<file path="config.mk">
export PLATFORM = asap7
export DESIGN_NAME = divider_seq
export DESIGN_NICKNAME = d
export VERILOG_FILES = /design/src/rtl/divider_pkg.sv /design/src/rtl/div_restore_step.sv /design/src/rtl/divider_seq.sv
export SDC_FILE = /design/constraint.sdc
export NUM_CORES = 1
export LEC_CHECK = 0
export BUFFER_PORTS_ARGS = -buffer_cell BUFx2_ASAP7_75t_R
export CAP_MARGIN = 15
export CORE_MARGIN = 1.2
export CORE_UTILIZATION = 60
export CORNER = TC
export CTS_CLUSTER_SIZE = 28
export DETAILED_ROUTE_END_ITERATION = 7
export PLACE_DENSITY = 0.86
export SLEW_MARGIN = 20
export SYNTH_ARGS = -nofsm -noshare
export SYNTH_HDL_FRONTEND = slang
export SYNTH_SLANG_ARGS = --single-unit
</file>
<file path="constraint.sdc">
# times in ps, capacitances in fF
create_clock -name clk -period 650 [get_ports clk]
set_input_delay 130 -clock clk [delete_from_list [all_inputs] [get_ports clk]]
set_output_delay 130 -clock clk [all_outputs]
set_load 10 [all_outputs]
</file>
<file path="src/rtl/divider_pkg.sv">
// Shared types and helpers for the sequential restoring divider.
package divider_pkg;

  typedef enum logic [1:0] {
    IDLE,
    CALC,
    DONE
  } div_state_t;

  // Width of a counter that has to reach w-1 (never narrower than one bit).
  function automatic int step_width(input int w);
    return (w <= 2) ? 1 : $clog2(w);
  endfunction

endpackage

</file>
<file path="src/rtl/div_restore_step.sv">
// One restoring-division iteration: compare the (W+1)-bit partial remainder
// against the divisor and subtract when it fits.
module div_restore_step #(
  parameter int W = 8
) (
  input  logic [W:0]   t,
  input  logic [W-1:0] d,
  output logic [W-1:0] r_next,
  output logic         q_bit
);

  logic [W:0] diff;

  assign diff   = t - {1'b0, d};
  assign q_bit  = (t >= {1'b0, d});
  assign r_next = q_bit ? diff[W-1:0] : t[W-1:0];

endmodule

</file>
<file path="src/rtl/divider_seq.sv">
// divider_seq: radix-2 restoring divider, 2W-bit / W-bit -> W-bit quotient and remainder.
// Define DIVIDER_SEQ_ERR_CHECK_EN to enable divide-by-zero and quotient-overflow detection.
module divider_seq
  import divider_pkg::*;
#(
  parameter int DIV_WIDTH = 8
) (
  input  logic                   clk,
  input  logic                   rst,
  input  logic                   in_valid,
  output logic                   in_ready,
  input  logic [2*DIV_WIDTH-1:0] dividend,
  input  logic [DIV_WIDTH-1:0]   divisor,
  output logic                   out_valid,
  input  logic                   out_ready,
  output logic [DIV_WIDTH-1:0]   quotient,
  output logic [DIV_WIDTH-1:0]   remainder,
  output logic                   err_div_zero,
  output logic                   err_overflow
);

  localparam int W  = DIV_WIDTH;
  localparam int SW = step_width(W);
  localparam logic [SW-1:0] LAST_STEP = SW'(W - 1);

  div_state_t state, state_next;

  logic [W-1:0]  r_reg, q_reg, d_reg;
  logic [SW-1:0] step;
  logic [W-1:0]  r_next, q_next;
  logic          q_bit;
  logic          accept, last_step, err_zero, err_ovf;

  assign accept    = in_valid && in_ready;
  assign last_step = (step == LAST_STEP);
  assign q_next    = (q_reg << 1) | W'(q_bit);

`ifdef DIVIDER_SEQ_ERR_CHECK_EN
  assign err_zero = (divisor == '0);
  assign err_ovf  = (dividend[2*W-1:W] >= divisor);
`else
  assign err_zero = 1'b0;
  assign err_ovf  = 1'b0;
`endif

  div_restore_step #(.W(W)) u_step (
    .t      ({r_reg, q_reg[W-1]}),
    .d      (d_reg),
    .r_next (r_next),
    .q_bit  (q_bit)
  );

  always_ff @(posedge clk) begin
    if (rst) state <= IDLE;
    else     state <= state_next;
  end

  always_comb begin
    state_next = state;
    case (state)
      IDLE: if (accept) state_next = (err_zero || err_ovf) ? DONE : CALC;
      CALC: if (last_step) state_next = DONE;
      DONE: if (out_ready) state_next = IDLE;
      default: state_next = IDLE;
    endcase
  end

  // in_ready is gated by rst so nothing is accepted on a reset edge.
  always_comb begin
    in_ready  = (state == IDLE) && !rst;
    out_valid = (state == DONE);
  end

  always_ff @(posedge clk) begin
    if (rst) begin
      r_reg        <= '0;
      q_reg        <= '0;
      d_reg        <= '0;
      step         <= '0;
      quotient     <= '0;
      remainder    <= '0;
      err_div_zero <= 1'b0;
      err_overflow <= 1'b0;
    end else begin
      case (state)
        IDLE: if (accept) begin
          r_reg        <= dividend[2*W-1:W];
          q_reg        <= dividend[W-1:0];
          d_reg        <= divisor;
          step         <= '0;
          err_div_zero <= err_zero;
          err_overflow <= err_ovf && !err_zero;
          if (err_zero || err_ovf) begin
            quotient  <= '1;
            remainder <= '1;
          end
        end
        CALC: begin
          r_reg <= r_next;
          q_reg <= q_next;
          step  <= step + 1'b1;
          if (last_step) begin
            quotient  <= q_next;
            remainder <= r_next;
          end
        end
        default: ;
      endcase
    end
  end

endmodule

</file>
==> results of run 1 <==
==> worst min-delay path, cell delays in order, from the launching register on <==
cell,delay (ps)
DFFHQNx1,57
OR3x1,19
OAI21x1,8
==> layout make-up <==
class                   count  area share
repair buffers             47      0.0812
clock inverters             2     0.00480
inverters                  36      0.0391
clock buffers               6      0.0134
well taps                  56      0.0384
tie cells                   2     0.00206
flip-flops and latches     45       0.308
multi-input cells         195       0.513
==> report_power, final <==
part	internal, mW	total [mW]	switching [mW]
logic	0.0394	0.0788	0.0394
registers	0.0888	0.0961	0.00730
clock network	0.0164	0.0453	0.0290
total	0.145	0.220	0.0757
==> how the worst max path moves through the flow <==
stage / endpoint / slack (ps) / startpoint
2_1_floorplan: r_reg[0]$_SDFFE_PP0P_ / 307 / d_reg[0]$_SDFFE_PP0P_
3_3_place_gp: r_reg[0]$_SDFFE_PP0P_ / 160 / rst
3_5_place_dp: r_reg[0]$_SDFFE_PP0P_ / 152 / rst
4_1_cts: r_reg[0]$_SDFFE_PP0P_ / 217 / rst
5_1_grt: r_reg[0]$_SDFFE_PP0P_ / 204 / rst
6_report: r_reg[0]$_SDFFE_PP0P_ / 212 / rst
==> per-layer routing <==
layer | vias up | share of wire | GRT usage
M7 | - | 0 | 0
M6 | 0 | 0 | 0
M5 | 0 | 0.031 | 0.0241
M4 | 24 | 0.096 | 0.0277
M3 | 159 | 0.47 | 0.167
M2 | 1443 | 0.40 | 0.197
M1 | 1111 | - | -
==> stage by stage <==
stage / setup WS (ps) / total power [mW] / utilization / hold WS [ps] / instances
5_1_grt: 204 / 0.228 / 0.714 / 65.0 / 389
3_5_place_dp: 152 / 0.178 / 0.701 / 63.0 / 381
4_1_cts: 217 / 0.220 / 0.714 / 61.6 / 389
3_3_place_gp: 160 / 0.177 / 0.701 / 62.1 / 381
2_1_floorplan: 307 / 0.170 / - / 58.9 / 297
6_report: 212 / 0.220 / 0.714 / 61.8 / 389
==> synth_stat cells (all sizes together), types with 2 or more instances <==
| library cell | number | area (um2) |
|---|---|---|
| AND3 | 6 | 0.525 |
| NAND2 | 27 | 2.36 |
| DFFHQN | 45 | 13.1 |
| OA211 | 25 | 2.92 |
| BUF | 19 | 1.46 |
| AOI211 | 11 | 1.92 |
| AOI21 | 5 | 0.583 |
| OA21 | 28 | 2.86 |
| AND4 | 2 | 0.219 |
| AO21 | 18 | 1.57 |
| INV | 36 | 1.66 |
| AO22 | 5 | 0.656 |
| OR2 | 2 | 0.175 |
| NOR2 | 3 | 0.262 |
| OAI21 | 6 | 0.700 |
| AO32 | 7 | 0.816 |
| AOI221 | 4 | 0.816 |
| OR3 | 14 | 1.22 |
| AND2 | 12 | 1.05 |
| XNOR2 | 7 | 1.14 |
| XOR2 | 5 | 0.802 |
==> logic make-up (layout without fill, tap and decap cells) <==
family | count (synthesis) | count (layout) | share of synthesized area
flops | 45 | 45 | 0.344
xor+xnor | 12 | 12 | 0.0509
simple gates | 68 | 68 | 0.159
buf+inv | 55 | 91 | 0.0819
fa+ha+maj | 2 | 2 | 0.00880
other cells | 1 | 2 | 0.00115
compound gates | 113 | 113 | 0.354
==> flow_summary.toml, run 1 <==
[job]
maxCapViolations = 0

[placed_design]
place_congestion = 0.525
portBuffers = 45
place_area_um2 = 41.8
hpwl_um = 554

[grt]
grt_pass1_wl_um = 1230
gr-total-overflow = 0
grt_max_degree = 30
grt_pass1_vias = 2604
grt_usage = 0.0856

[finish]
fillCellCount = 328
nNetsFinal = 361
antennaDiodeCount = 0
stdcell_area_um2 = 42.6
drive_gt1_frac = 0.426
final_common_cell = "BUFx2"
area_delta_synth_final_pct = 11.7
layout_common_cells = "BUFx2 (50), DFFHQNx1 (45), INVx1 (33), OA21x2 (28), NAND2x1 (27)"
multiInputGateArea_um2 = 21.8
seqCellArea_um2 = 13.1

[critical_path]
crit_chain = "BUFx2 > INVx1 > BUFx3 > AO21x1 > NAND2x1 > OR3x1 > OA21x2 > AND4x2"
critPathMaxFanout = 28
cp.depth = 8
timing.rr.start = "d_reg[0]$_SDFFE_PP0P_"
cpPeakStageDelay_ps = 75
crit_type = "in -> reg"
r2r_cells = 7
cpMaxStageDelayCell = "NAND2x1"
crit_required_ps = 695
cp.arrival_ps = 483
regToRegSetupSlack_ps = 263
critPathTopFamily = "simple AND/OR/NAND/NOR gates"
cp.buffers_inverters = 3
cp-start-kind = "primary input"
critPathCaptureType = "flip-flop"
rr_endpoint = "remainder[0]$_SDFFE_PP0P_"

[die]
core-area_um2 = 59.6
initial_core_util = 0.639
io_pins = 48
die-area_um2 = 108
die_y_um = 10.4
die-width_um = 10.4
num_rows = 28

[pwr]
p_leak_nw = 35.5
power_per_cell_area_nw_per_um2 = 5180
irDropWorstVdd_mv = 1.31

[synth]
netlist-cell-type-count = 36
ys.flop_type = "DFFHQNx1"
ys_seq_elements = 45
yosys_warnings = 1
synth.cell_area_um2 = 38.1
seq_area_frac_synth = 0.344
syn_avg_cell_area_um2 = 0.129
postSynthCellCount = 296
synth_async_sr_flop_share = 0

[timing]
max-slew-margin-rel = 0.442
finalCriticalPeriod_ps = 438
setup_violations = 0
drv_slew = 0
final.setup.tns_ps = 0
fin_skew_ps = 6.95
fmax_mhz = 2280
finalHoldViolations = 0
worst_pin_slew_ps = 179
rsz0062_at_grt = "no"
period_share = 0.674

[clock_tree]
cts-root-buf = "BUFx2"
max-clock-path-buffers = 2
h-tree-depth = 2
insertion_delay_ps = 58
clock_sinks = 45
post_cts_resized = 0
cts_hold_buf = 0
post-cts-setup-buffers = 0
cts_inserted_buffers = 5
cts_tree = "done"
path_clk_slew_ps = 43

[worst_hold_path]
whs_endpoint = "remainder[3]$_SDFFE_PP0P_"
hold_depth = 2
hold_path_startpoint = "remainder[3]$_SDFFE_PP0P_"
hold_class = "reg -> reg"

[route]
m2_length_um = 290
vias = 2737
wl_um = 731
route.detailed.drc = 0
dr_wl_m3_um = 346
first_pass_iters = 3
via_per_inst = 7.04
wl_per_cell_um = 1.88
drt-initial-drc-count = 91
ant_nets = 0
route.m4.wl_um = 70

[status]
status = "complete, no violations"
Note: power is estimated with default switching activity, not from simulation.
==> run 2, diff against run 1 <==
--- a/config.mk
+++ b/config.mk
@@ -8,11 +8,11 @@
 export BUFFER_PORTS_ARGS = -buffer_cell BUFx2_ASAP7_75t_R
 export CAP_MARGIN = 15
 export CORE_MARGIN = 1.2
-export CORE_UTILIZATION = 60
+export CORE_UTILIZATION = 52
 export CORNER = TC
 export CTS_CLUSTER_SIZE = 28
 export DETAILED_ROUTE_END_ITERATION = 7
-export PLACE_DENSITY = 0.86
+export PLACE_DENSITY = 0.79
 export SLEW_MARGIN = 20
 export SYNTH_ARGS = -nofsm -noshare
 export SYNTH_HDL_FRONTEND = slang
==> constraint.sdc (replaced) <==
# times in ps, capacitances in fF
create_clock -name clk -period 380 [get_ports clk]
set_input_delay 76 -clock clk [delete_from_list [all_inputs] [get_ports clk]]
set_output_delay 76 -clock clk [all_outputs]
set_load 10 [all_outputs]
==> run 2 against run 1 <==
Compared with the run above:
- worst hold slack worse by 31 ps
- critical path depth down 5
- core utilization shrank 9.8 points
- clock-buffer cell count unchanged
- die area up 12%
- clock power grew 120%
- register-to-register slack worse by 210 ps
- power grew 82%
- wire length rose by 1.4%
- critical endpoint is now out_valid
- largest power group unchanged
==> flow_summary.toml, run 2 (synthesis results as in run 1) <==
[status]
status = "complete, no violations"

[die]
die-width_um = 11.0
io_pins = 48
die-area_um2 = 120
initial_core_util = 0.537
core-area_um2 = 71.0
die_y_um = 11.0
num_rows = 31

[clock_tree]
cts_inserted_buffers = 5
insertion_delay_ps = 60
h-tree-depth = 2
post_cts_resized = 0
cts_hold_buf = 0
path_clk_slew_ps = 49
post-cts-setup-buffers = 0
max-clock-path-buffers = 2
clock_sinks = 45
cts-root-buf = "BUFx2"
cts_tree = "done"

[pwr]
seq_power_share = 0.410
p_sw_mw = 0.134
p_leak_nw = 36.7
comb_power_share = 0.348
p_int_mw = 0.267
power_per_cell_area_nw_per_um2 = 9180
p_sw_frac = 0.335
clock_power_share = 0.243
total_power_mw = 0.401
irDropWorstVdd_mv = 3.09

[route]
via_per_inst = 6.95
wl_per_cell_um = 1.85
dr_wl_m3_um = 344
wl_um = 741
route.m4.wl_um = 70
ant_nets = 0
drt-initial-drc-count = 99
route.detailed.drc = 0
first_pass_iters = 4
vias = 2786
m2_length_um = 297

[timing]
finalCriticalPeriod_ps = 333
setup_violations = 0
max-slew-margin-rel = 0.673
final.setup.tns_ps = 0
finalHoldViolations = 0
drv_slew = 0
rsz0062_at_grt = "no"
fmax_mhz = 3010
fin_skew_ps = 6.94
period_share = 0.876
worst_pin_slew_ps = 105

[worst_hold_path]
hold_class = "in -> reg"
whs_endpoint = "d_reg[1]$_SDFFE_PP0P_"
hold_depth = 2
hold_path_startpoint = "divisor[1]"

[critical_path]
cp-start-kind = "flip-flop"
rr_endpoint = "r_reg[5]$_SDFFE_PP0P_"
critPathTopFamily = "flip-flops"
cp.arrival_ps = 257
regToRegSetupSlack_ps = 54
timing.rr.start = "d_reg[0]$_SDFFE_PP0P_"
cpPeakStageDelay_ps = 103
critPathMaxFanout = 14
crit_required_ps = 304
critPathCaptureType = "output port"
cp.buffers_inverters = 2
r2r_cells = 8
crit_type = "reg -> out"
crit_chain = "INVx1 > AND2x2 > BUFx2"
cpMaxStageDelayCell = "DFFHQNx1"

[placed_design]
post-place-cells = 393
place_congestion = 0.545
place_area_um2 = 42.5
hpwl_um = 557
portBuffers = 45

[finish]
fin_cells = 401
nNetsFinal = 367
final_util = 0.616
layout_common_cells = "BUFx2 (50), DFFHQNx1 (45), INVx1 (33), OA21x2 (28), NAND2x1 (27)"
drive_gt1_frac = 0.437
area_delta_synth_final_pct = 14.7
antennaDiodeCount = 0
stdcell_area_um2 = 43.7
final_common_cell = "BUFx2"

[grt]
grt_pass1_wl_um = 1230
grt_pass1_vias = 2688
gr-total-overflow = 0
grt_max_degree = 30
grt_usage = 0.0776

[job]
maxCapViolations = 0
run 2: cell count changes in the layout (fill, tap and decap cells not counted):
cell and change:
BUFx10 -1, BUFx24 +1, BUFx3 +6, CKINVDCx5p33 +1
INVx5 -1
run 2: through the flow:
stage	setup WS, ps	hold slack [ps]
2_1_floorplan	37.3	58.9
3_3_place_gp	61.2	61.6
3_5_place_dp	55.3	63.3
4_1_cts	47.6	30.3
5_1_grt	35.4	27.8
6_report	47.3	30.5
run 2: layout make-up:
class,count,area (um2)
fillers,393,27.3
multi-input cells,195,21.8
flip-flops and latches,45,13.1
repair buffers,53,3.98
well taps,62,1.81
inverters,36,1.66
clock buffers,6,0.802
clock inverters,2,0.423
tie cells,2,0.0875
run 2: worst max path at each step:
stage | start | to | slack [ps] | cells past startpoint
floorplan | d_reg[0]$_SDFFE_PP0P_ | r_reg[0]$_SDFFE_PP0P_ | 37 | 8
global placement | d_reg[0]$_SDFFE_PP0P_ | r_reg[5]$_SDFFE_PP0P_ | 61 | 8
detailed placement | d_reg[0]$_SDFFE_PP0P_ | r_reg[5]$_SDFFE_PP0P_ | 55 | 8
CTS | state[1]$_SDFFE_PP0P_ | out_valid | 48 | 3
global route | state[1]$_SDFFE_PP0P_ | out_valid | 35 | 3
finish | state[1]$_SDFFE_PP0P_ | out_valid | 47 | 3
run 2: per-layer routing:
layer  global-route usage  up-vias  part of all wire
M7                      0        -                 0
M6                      0        0                 0
M5                 0.0247        0             0.039
M4                 0.0265       28             0.094
M3                  0.147      151              0.46
M2                  0.180     1485              0.40
M1                      -     1122                 -
run 2: power groups by stage:
stage / Sequential (mW) / Combinational [mW] / Clock, mW
final: 0.164 / 0.140 / 0.0974
after global routing: 0.165 / 0.146 / 0.102
after CTS: 0.164 / 0.140 / 0.0977
after detailed placement: 0.171 / 0.139 / 0
after global placement: 0.171 / 0.139 / 0
after floorplan: 0.169 / 0.122 / 0
==> run 3, diff against run 2 <==
--- a/config.mk
+++ b/config.mk
@@ -7,12 +7,16 @@
 export LEC_CHECK = 0
 export BUFFER_PORTS_ARGS = -buffer_cell BUFx2_ASAP7_75t_R
 export CAP_MARGIN = 15
+export CELL_PAD_IN_SITES_DETAIL_PLACEMENT = 0
+export CELL_PAD_IN_SITES_GLOBAL_PLACEMENT = 1
 export CORE_MARGIN = 1.2
-export CORE_UTILIZATION = 52
+export CORE_UTILIZATION = 42
 export CORNER = TC
+export CTS_BUF_LIST = BUFx2_ASAP7_75t_R
 export CTS_CLUSTER_SIZE = 28
 export DETAILED_ROUTE_END_ITERATION = 7
-export PLACE_DENSITY = 0.79
+export PLACE_DENSITY = 0.81
+export RECOVER_POWER = 100
 export SLEW_MARGIN = 20
 export SYNTH_ARGS = -nofsm -noshare
 export SYNTH_HDL_FRONTEND = slang
==> run 3 against run 2 <==
Compared with the run above:
- register-to-register slack lost 17 ps
- combinational power about the same
- global-route usage is 0.91 points lower
- core utilization is 12 points lower
- clock-buffer cell count decreased by 1
- sequential share of layout area grew 0.39 points
- worst hold slack improved by 4.0 ps
==> flow_summary.toml, run 3 (synthesis results as in run 1) <==
[status]
status = "complete, no violations"

[clock_tree]
cts-root-buf = "BUFx2"
cts_hold_buf = 0
cts_inserted_buffers = 5
post_cts_resized = 0
h-tree-depth = 2
path_clk_slew_ps = 43
cts_tree = "done"
insertion_delay_ps = 56
post-cts-setup-buffers = 0
clock_sinks = 45
max-clock-path-buffers = 2

[timing]
max-slew-margin-rel = 0.656
period_share = 0.903
finalHoldViolations = 0
setup_violations = 0
worst_pin_slew_ps = 110
fmax_mhz = 2910
final.setup.tns_ps = 0
fin_skew_ps = 6.02
rsz0062_at_grt = "no"
drv_slew = 0
finalCriticalPeriod_ps = 343

[finish]
fin_cells = 406
final_common_cell = "BUFx2"
nNetsFinal = 367
stdcell_area_um2 = 43.2
drive_gt1_frac = 0.435
area_delta_synth_final_pct = 13.2
layout_common_cells = "BUFx2 (54), DFFHQNx1 (45), INVx1 (33), OA21x2 (28), NAND2x1 (27)"
antennaDiodeCount = 0

[critical_path]
cpMaxStageDelayCell = "DFFHQNx1"
critical_path.most_common_cell = "AOI221x1"
crit_required_ps = 420
regToRegSetupSlack_ps = 37
crit_chain = "INVx4 > OA211x2 > AOI221x1 > AOI221x1 > OAI21x1 > BUFx2 > NAND2x1 > AOI221x1"
critPathTopFamily = "compound AO/OA/AOI/OAI gates"
timing.rr.start = "d_reg[0]$_SDFFE_PP0P_"
cp.arrival_ps = 383
r2r_cells = 8
rr_endpoint = "remainder[7]$_SDFFE_PP0P_"
critPathCaptureType = "flip-flop"
cp.buffers_inverters = 2
cpPeakStageDelay_ps = 76
cp-start-kind = "flip-flop"
critPathMaxFanout = 13
crit_type = "reg -> reg"

[placed_design]
portBuffers = 45
post-place-cells = 399
hpwl_um = 579
place_area_um2 = 42.7
place_congestion = 0.584

[route]
ant_nets = 0
first_pass_iters = 2
route.detailed.drc = 0
drt-initial-drc-count = 96
wl_per_cell_um = 1.92
wl_um = 779
via_per_inst = 7.00
vias = 2843

[worst_hold_path]
whs_endpoint = "d_reg[1]$_SDFFE_PP0P_"
hold_class = "in -> reg"
hold_path_startpoint = "divisor[1]"
hold_depth = 2

[die]
die-area_um2 = 142
num_rows = 34
initial_core_util = 0.439
io_pins = 48
die-width_um = 11.9
die_y_um = 11.9
core-area_um2 = 86.8

[pwr]
power_per_cell_area_nw_per_um2 = 8500
total_power_mw = 0.367
p_leak_nw = 35.8
irDropWorstVdd_mv = 2.07

[grt]
gr-total-overflow = 0
grt_pass1_wl_um = 1260
use_m2 = 0.157
busiest_layer = "M2"
grt_pass1_vias = 2641
grt_max_degree = 30
grt_use_m3 = 0.133
grt_usage = 0.0685
grt.m4_usage = 0.0219

[job]
maxCapViolations = 0
run 3: worst register-to-register path, stage by stage, from the launching register on:
cell and delay [ps]:
DFFHQNx1 76, INVx4 17, OA211x2 41, AOI221x1 30, AOI221x1 36, OAI21x1 53, BUFx2 43, NAND2x1 16
AOI221x1 16
run 3: how the worst max path moves through the flow:
stage / cells past startpoint / to / startpoint / slack (ps)
final: 8 / remainder[7]$_SDFFE_PP0P_ / d_reg[0]$_SDFFE_PP0P_ / 37
after global routing: 8 / r_reg[7]$_SDFFE_PP0P_ / d_reg[0]$_SDFFE_PP0P_ / 20
after CTS: 8 / remainder[7]$_SDFFE_PP0P_ / d_reg[0]$_SDFFE_PP0P_ / 40
after detailed placement: 8 / r_reg[3]$_SDFFE_PP0P_ / d_reg[0]$_SDFFE_PP0P_ / 48
after global placement: 8 / r_reg[3]$_SDFFE_PP0P_ / d_reg[0]$_SDFFE_PP0P_ / 52
after floorplan: 8 / r_reg[0]$_SDFFE_PP0P_ / d_reg[0]$_SDFFE_PP0P_ / 37
run 3: cell type report:
type                            count  area (um2)
Multi-Input combinational cell    195        21.8
Fill cell                         490        43.6
Timing Repair Buffer               53        3.92
Tap cell                           68        1.98
Clock buffer                        5       0.365
Inverter                           36        1.66
Sequential cell                    45        13.1
Clock inverter                      2       0.190
Tie cell                            2      0.0875
run 3: through the flow:
stage           util  hold slack (ps)  setup slack, ps
5_1_grt        0.497             30.3             19.6
6_report       0.497             34.5             36.8
2_1_floorplan      -             58.9             37.3
3_5_place_dp   0.492             62.0             48.3
3_3_place_gp   0.492             61.6             52.4
4_1_cts        0.498             33.3             39.9
run 3: where the power goes:
group / internal (mW) / leakage (nW) / total, mW / switching (mW)
Combinational: 0.0698 / 25.2 / 0.138 / 0.0685
Sequential: 0.152 / 10.1 / 0.164 / 0.0120
Clock: 0.0166 / 0.571 / 0.0647 / 0.0481
Total: 0.238 / 35.8 / 0.367 / 0.129
run 3: layer usage:
layer | vias up | wire length, um
M4 | 27 | 77
M7 | - | 0
M6 | 0 | 0
M5 | 0 | 30
M2 | 1530 | 308
M1 | 1122 | -
M3 | 164 | 363
